### config.mk
export PLATFORM = asap7
export DESIGN_NAME = sync_fifo_param
export DESIGN_NICKNAME = d
export VERILOG_FILES = /design/src/rtl/fifo_pkg.sv /design/src/rtl/fifo_mem_2p.sv /design/src/rtl/sync_fifo_param.sv
export SDC_FILE = /design/constraint.sdc
export NUM_CORES = 2
export LEC_CHECK = 0
export BUFFER_PORTS_ARGS = -buffer_cell BUFx2_ASAP7_75t_R
export CAP_MARGIN = 10
export CORE_MARGIN = 1
export CORE_UTILIZATION = 62
export CORNER = BC
export CTS_CLUSTER_SIZE = 24
export DETAILED_ROUTE_END_ITERATION = 8
export GPL_TIMING_DRIVEN = 0
export PLACE_DENSITY_LB_ADDON = 0.05
export SKIP_CTS_REPAIR_TIMING = 1
export SYNTH_ARGS = -nofsm -noshare
export SYNTH_HDL_FRONTEND = slang
export SYNTH_SLANG_ARGS = --single-unit
### constraint.sdc
# times in ps, capacitances in fF
create_clock -name clk -period 430 [get_ports clk]
set_input_delay 129 -clock clk [delete_from_list [all_inputs] [get_ports clk]]
set_output_delay 129 -clock clk [all_outputs]
set_load 10 [all_outputs]
### src/rtl/fifo_pkg.sv
`default_nettype none
// +----------------------------------------------------------------------+
// | fifo_pkg : shared defaults, count-width helper and status struct     |
// | Rev 1.0                                                              |
// +----------------------------------------------------------------------+
package fifo_pkg;

  localparam int FIFO_DATA_W = 128;
  localparam int FIFO_DEPTH  = 16;

  typedef struct packed {
    logic full;
    logic alm_full;
    logic empty;
    logic alm_empty;
    logic overflow;
    logic underflow;
  } fifo_status_t;

  function automatic int cnt_w(input int depth);
    return $clog2(depth) + 1;
  endfunction

endpackage
`default_nettype wire

### src/rtl/fifo_mem_2p.sv
`default_nettype none
// +----------------------------------------------------------------------+
// | fifo_mem_2p : 1W/1R storage array; registered read by default,       |
// | asynchronous read when SYNC_FIFO_FWFT_EN is defined.                 |
// | Rev 1.0                                                              |
// +----------------------------------------------------------------------+
module fifo_mem_2p
  import fifo_pkg::*;
#(
  parameter int DATA_W = FIFO_DATA_W,
  parameter int DEPTH  = FIFO_DEPTH,
  parameter int ADDR_W = $clog2(DEPTH)
) (
  input  logic              clk,
`ifndef SYNC_FIFO_FWFT_EN
  input  logic              reset,
  input  logic              i_clr,
  input  logic              i_re,
`endif
  input  logic              i_we,
  input  logic [ADDR_W-1:0] i_waddr,
  input  logic [DATA_W-1:0] i_wdata,
  input  logic [ADDR_W-1:0] i_raddr,
  output logic [DATA_W-1:0] o_rdata
);

  // Storage is deliberately left without reset; occupancy gates visibility.
  logic [DATA_W-1:0] mem_q [DEPTH];

  always_ff @(posedge clk) begin
    if (i_we) begin
      mem_q[i_waddr] <= i_wdata;
    end
  end

`ifdef SYNC_FIFO_FWFT_EN
  assign o_rdata = mem_q[i_raddr];
`else
  logic [DATA_W-1:0] rdata_q, rdata_d;

  always_comb begin
    rdata_d = rdata_q;
    if (i_clr) begin
      rdata_d = '0;
    end else if (i_re) begin
      rdata_d = mem_q[i_raddr];
    end
  end

  always_ff @(posedge clk or posedge reset) begin
    if (reset) begin
      rdata_q <= '0;
    end else begin
      rdata_q <= rdata_d;
    end
  end

  assign o_rdata = rdata_q;
`endif

endmodule
`default_nettype wire

### src/rtl/sync_fifo_param.sv
`default_nettype none
// +----------------------------------------------------------------------+
// | sync_fifo_param : parametrised single-clock FIFO with thresholds,    |
// | occupancy count, sticky errors and flush. Macro: SYNC_FIFO_FWFT_EN.  |
// | Rev 1.0                                                              |
// +----------------------------------------------------------------------+
module sync_fifo_param
  import fifo_pkg::*;
#(
  parameter int DATA_W        = FIFO_DATA_W,
  parameter int DEPTH         = FIFO_DEPTH,
  parameter int ALM_FULL_THR  = DEPTH - 2,
  parameter int ALM_EMPTY_THR = 2
) (
  input  logic                     clk,
  input  logic                     reset,
  input  logic                     i_clr,
  input  logic                     i_wren,
  input  logic [DATA_W-1:0]        i_wrdata,
  input  logic                     i_rden,
  output logic [DATA_W-1:0]        o_rddata,
  output logic                     o_full,
  output logic                     o_alm_full,
  output logic                     o_empty,
  output logic                     o_alm_empty,
  output logic [$clog2(DEPTH):0]   o_count,
  output logic                     o_overflow,
  output logic                     o_underflow
);

  localparam int c_PTR_W = $clog2(DEPTH);
  localparam int c_CNT_W = cnt_w(DEPTH);
  localparam logic [c_CNT_W-1:0] c_FULL_CNT = c_CNT_W'(DEPTH);
  localparam logic [c_CNT_W-1:0] c_AF_CNT   = c_CNT_W'(ALM_FULL_THR);
  localparam logic [c_CNT_W-1:0] c_AE_CNT   = c_CNT_W'(ALM_EMPTY_THR);

  generate
    if ((DEPTH < 4) || ((DEPTH & (DEPTH - 1)) != 0)) begin : g_chk_depth
      $error("sync_fifo_param: DEPTH must be a power of two and >= 4");
    end
    if (DATA_W < 1) begin : g_chk_width
      $error("sync_fifo_param: DATA_W must be >= 1");
    end
    if ((ALM_FULL_THR < 1) || (ALM_FULL_THR > DEPTH)) begin : g_chk_af
      $error("sync_fifo_param: ALM_FULL_THR out of range 1..DEPTH");
    end
    if ((ALM_EMPTY_THR < 0) || (ALM_EMPTY_THR > DEPTH - 1)) begin : g_chk_ae
      $error("sync_fifo_param: ALM_EMPTY_THR out of range 0..DEPTH-1");
    end
  endgenerate

  logic [c_PTR_W-1:0] wr_ptr_q, wr_ptr_d;
  logic [c_PTR_W-1:0] rd_ptr_q, rd_ptr_d;
  logic [c_CNT_W-1:0] count_q, count_d;
  logic               overflow_q, overflow_d;
  logic               underflow_q, underflow_d;
  logic               w_wr_acc, w_rd_acc;
  logic [DATA_W-1:0]  w_mem_rdata;
  fifo_status_t       w_status;

  always_comb begin
    w_status.full      = (count_q == c_FULL_CNT);
    w_status.alm_full  = (count_q >= c_AF_CNT);
    w_status.empty     = (count_q == '0);
    w_status.alm_empty = (count_q <= c_AE_CNT);
    w_status.overflow  = overflow_q;
    w_status.underflow = underflow_q;
  end

  // Flush masks both requests so a flushing cycle neither stores nor pops.
  assign w_wr_acc = i_wren && !w_status.full  && !i_clr;
  assign w_rd_acc = i_rden && !w_status.empty && !i_clr;

  always_comb begin
    wr_ptr_d    = wr_ptr_q;
    rd_ptr_d    = rd_ptr_q;
    count_d     = count_q;
    overflow_d  = overflow_q;
    underflow_d = underflow_q;
    if (i_clr) begin
      wr_ptr_d    = '0;
      rd_ptr_d    = '0;
      count_d     = '0;
      overflow_d  = 1'b0;
      underflow_d = 1'b0;
    end else begin
      if (w_wr_acc) wr_ptr_d = wr_ptr_q + c_PTR_W'(1);
      if (w_rd_acc) rd_ptr_d = rd_ptr_q + c_PTR_W'(1);
      if (i_wren && w_status.full)  overflow_d  = 1'b1;
      if (i_rden && w_status.empty) underflow_d = 1'b1;
      case ({w_wr_acc, w_rd_acc})
        2'b10:   count_d = count_q + c_CNT_W'(1);
        2'b01:   count_d = count_q - c_CNT_W'(1);
        default: count_d = count_q;
      endcase
    end
  end

  always_ff @(posedge clk or posedge reset) begin
    if (reset) begin
      wr_ptr_q    <= '0;
      rd_ptr_q    <= '0;
      count_q     <= '0;
      overflow_q  <= 1'b0;
      underflow_q <= 1'b0;
    end else begin
      wr_ptr_q    <= wr_ptr_d;
      rd_ptr_q    <= rd_ptr_d;
      count_q     <= count_d;
      overflow_q  <= overflow_d;
      underflow_q <= underflow_d;
    end
  end

  fifo_mem_2p #(
    .DATA_W (DATA_W),
    .DEPTH  (DEPTH),
    .ADDR_W (c_PTR_W)
  ) u_mem (
    .clk     (clk),
`ifndef SYNC_FIFO_FWFT_EN
    .reset   (reset),
    .i_clr   (i_clr),
    .i_re    (w_rd_acc),
`endif
    .i_we    (w_wr_acc),
    .i_waddr (wr_ptr_q),
    .i_wdata (i_wrdata),
    .i_raddr (rd_ptr_q),
    .o_rdata (w_mem_rdata)
  );

`ifdef SYNC_FIFO_FWFT_EN
  assign o_rddata = w_status.empty ? '0 : w_mem_rdata;
`else
  assign o_rddata = w_mem_rdata;
`endif

  assign o_full      = w_status.full;
  assign o_alm_full  = w_status.alm_full;
  assign o_empty     = w_status.empty;
  assign o_alm_empty = w_status.alm_empty;
  assign o_overflow  = w_status.overflow;
  assign o_underflow = w_status.underflow;
  assign o_count     = count_q;

endmodule
`default_nettype wire

==> flow_summary.json <==
{
  "status": "finished clean",
  "cpPeakStageDelay_ps": 62,
  "criticalPathCategory": "register to primary output",
  "hp-class": "register to register",
  "m4_usage_pct": 7.85,
  "p_per_area_mw_per_mm2": 16600,
  "synth_fa_ha_area_share_pct": 0.0285,
  "period_needed_ps": 385,
  "cp.arrival_ps": 256,
  "cts_max_level": 3,
  "cp_num_buf_inv": 2,
  "synthXorXnorAreaFrac_pct": 0.0112,
  "fmax_ghz": 2.60,
  "clock_latency_ps": 91,
  "finalMaxSlewViolations": 0,
  "min_from": "u_mem.mem_q[11][11]",
  "core_mm2": 0.00229,
  "gr-usage-m3_pct": 40.6,
  "cp_cell_sequence": "AND4x2, NAND2x1, INVx2, BUFx2",
  "rows": 177,
  "synth_compound_area_share_pct": 27.2,
  "grt_setup_unrepaired": "false",
  "gr-total-overflow": 0,
  "grt_pass1_vias": 90000,
  "n_fill_cell": 12100,
  "cellInternalPower_mw": 17.0,
  "cp_num_cells": 4,
  "drt-initial-drc-count": 2569,
  "ff2ff_path_depth": 8,
  "ios": 272,
  "power.total_mw": 25.3,
  "synth.avg_cell_area_um2": 0.133,
  "ys_ff_latch": 2191,
  "drc": 0,
  "r2r_start": "o_count[2]",
  "pre_cts_slack_ps": 19.1,
  "grt_pass1_wl_mm": 59.9,
  "wirelength_mm": 43.7,
  "synth_comb_area_leader": "compound AO/OA/AOI/OAI gates",
  "regArea_um2": 651,
  "power.share.clock_pct": 27.2,
  "gr-usage-all-layers_pct": 20.1,
  "hold_end": "u_mem.mem_q[11][11]",
  "cts_tree": "done",
  "m2_usage_pct": 44.3,
  "via_count": 105000,
  "post_drt_via_cell_ratio": 8.95,
  "die_w_um": 50.1,
  "synth.yosys.seq_area_share_pct": 45.5,
  "multi_input_area_um2": 672,
  "p_leak_nw": 1040,
  "n_antenna_cell": 0,
  "syn_to_final_growth_pct": 6.39,
  "finalWorstSetupSlack_ps": 45.3,
  "layout_commonest_cell": "AO21x1",
  "finalWeightedCongestion": 0.631,
  "wire_per_inst_um": 3.73,
  "netlist_instances": 10800,
  "crit_path_max_fanout": 7,
  "r2r_setup_slack_ps": 60,
  "timing.final.crit_share_pct": 89.5,
  "die_h_um": 50.1,
  "cts_buffers": 109,
  "seq_power_share_pct": 40.9,
  "grt_start_max_net_pins": 44,
  "comb_power_share_pct": 31.9,
  "cts_root_buf": "BUFx16f",
  "nets": 11300,
  "path_clk_slew_ps": 17,
  "r2r-end": "u_mem.o_rdata[48]",
  "layout_common_cells": "2757 x AO21x1, 2048 x DFFHQNx1, 1798 x NOR2x1",
  "crit_family": "flip-flops",
  "ir_worst_vdd_v": 0.00975,
  "yosys_warnings": 1,
  "start_kind": "register",
  "skew_ps": 14.3,
  "slowest_stage": "DFFASRHQNx1",
  "hpwl_mm": 31.0,
  "slew-limit-headroom_pct": 45.2,
  "drv_cap": 0,
  "required_ps": 301,
  "synth-simple-area-share_pct": 19.7,
  "crit_path_end_kind": "primary output",
  "clk_path_buf_depth": 3,
  "first_pass_iters": 7,
  "ys_types": 36,
  "finalSetupViolations": 0,
  "hold_viol_final": 0,
  "net-switching-power_mw": 8.34,
  "drive_gt1_share_pct": 23.8,
  "io_buffers": 142,
  "initial_core_util_pct": 62.4,
  "grt-busiest-layer": "M2",
  "whs_path_depth": 1,
  "postRouteAntennaNets": 0,
  "worstMarginPinSlew_ps": 175,
  "netlist_area_mm2": 0.00143,
  "sw_frac_of_total_pct": 32.9,
  "clock-sinks": 2191,
  "dieArea_mm2": 0.00251
}
## synthesized netlist by cell type
master / instances / area (µm²)
BUFx3: 133 / 11.6
INVx2: 2 / 0.117
NOR3x1: 1 / 0.160
OR4x1: 2 / 0.204
NAND2x1: 423 / 37.0
FAx1: 2 / 0.408
DFFASRHQNx1: 143 / 54.2
OA211x2: 161 / 18.8
AO221x1: 257 / 37.5
AND4x1: 11 / 1.12
TIEHIx1: 1 / 0.0437
AND4x2: 1 / 0.117
AOI22x1: 128 / 18.7
DFFHQNx1: 2048 / 597
AO21x2: 10 / 1.02
AO32x1: 1 / 0.117
AO211x2: 1 / 0.233
OAI21x1: 331 / 38.6
AND3x1: 42 / 3.67
OAI22x1: 128 / 18.7
OA21x2: 101 / 10.3
XNOR2x2: 1 / 0.160
AND5x2: 2 / 0.583
AO21x1: 2757 / 241
AOI211x1: 3 / 0.525
NOR2x1: 1798 / 157
AOI21x1: 27 / 3.15
BUFx12f: 9 / 2.36
INVx1: 307 / 13.4
AO22x1: 2 / 0.262
BUFx2: 879 / 64.1
OR3x1: 32 / 2.80
BUFx4f: 23 / 2.68
OR2x2: 31 / 2.71
BUFx6f: 94 / 13.7
AND2x2: 880 / 77.0
## kinds of logic (layout without fill, tap and decap cells)
kind of cell / after synthesis / count (layout)
and+or+nand+nor: 3223 / 3223
DFF: 2191 / 2191
buffers and inverters: 1447 / 1795
AOI/OAI and AO/OA: 3907 / 3907
other: 1 / 143
xor gates and xnor gates: 1 / 1
adders and majority gates: 2 / 2
## state kept, by name (all words and copies together), names as in the netlist
name	cells
o_count	5
o_overflow	1
o_underflow	1
rd_ptr_q	4
u_mem.mem_q	2048
u_mem.o_rdata	128
wr_ptr_q	4
## power by group through the flow
stage / combinational (mW) / sequential (mW) / clock (mW)
6_report: 8.08 / 10.4 / 6.89
5_1_grt: 8.23 / 10.4 / 7.04
4_1_cts: 7.94 / 10.4 / 6.84
3_5_place_dp: 7.91 / 10.6 / 0
3_3_place_gp: 7.85 / 10.6 / 0
2_1_floorplan: 6.32 / 10.5 / 0
## worst register-to-register path, stage delays in order, from the launching register on
cell and delay, ps:
DFFASRHQNx1 62, AND4x2 32, NAND2x1 21, INVx2 14, NOR3x1 40, AND2x2 62
BUFx2 54, AND3x1 43, OR2x2 19
## stage by stage
stage | utilization (%) | TNS (ps) | cell area (µm²) | hold slack, ps | cells
3_3_place_gp | 63.7 | -18064 | 1460 | 34.1 | 11500
3_5_place_dp | 63.7 | 0 | 1460 | 34.3 | 11500
2_1_floorplan | - | 0 | 1440 | 33.4 | 10900
6_report | 66.4 | 0 | 1520 | 34.4 | 11700
5_1_grt | 66.4 | 0 | 1520 | 35.3 | 11700
4_1_cts | 66.4 | 0 | 1520 | 34.7 | 11700
## worst max-delay path by stage
stage,startpoint,to,slack (ps)
3_5_place_dp,i_clr,o_count[3],19
4_1_cts,o_count[2],o_empty,33
6_report,o_count[2],o_empty,45
3_3_place_gp,reset,u_mem.o_rdata[37],-164
2_1_floorplan,reset,o_count[0],34
5_1_grt,o_count[2],o_empty,36
## per-layer routing
metal	vias to the layer above	wire length (µm)
M4	1066	7050
M2	57400	13800
M5	74	1980
M1	36600	-
M7	-	104
M6	19	149
M3	9647	20600
## layout make-up
| type | count | share of cell area [%] |
|---|---|---|
| tap | 443 | 0.848 |
| clock buffer | 194 | 3.96 |
| inverter | 309 | 0.891 |
| sequential | 2191 | 42.8 |
| buffer | 1138 | 6.20 |
| clock inverter | 9 | 0.0498 |
| tie | 143 | 0.411 |
| multi-input combinational | 7133 | 44.1 |
| timing repair buffer | 145 | 0.743 |
No activity file was read; power rests on OpenSTA's default activity.
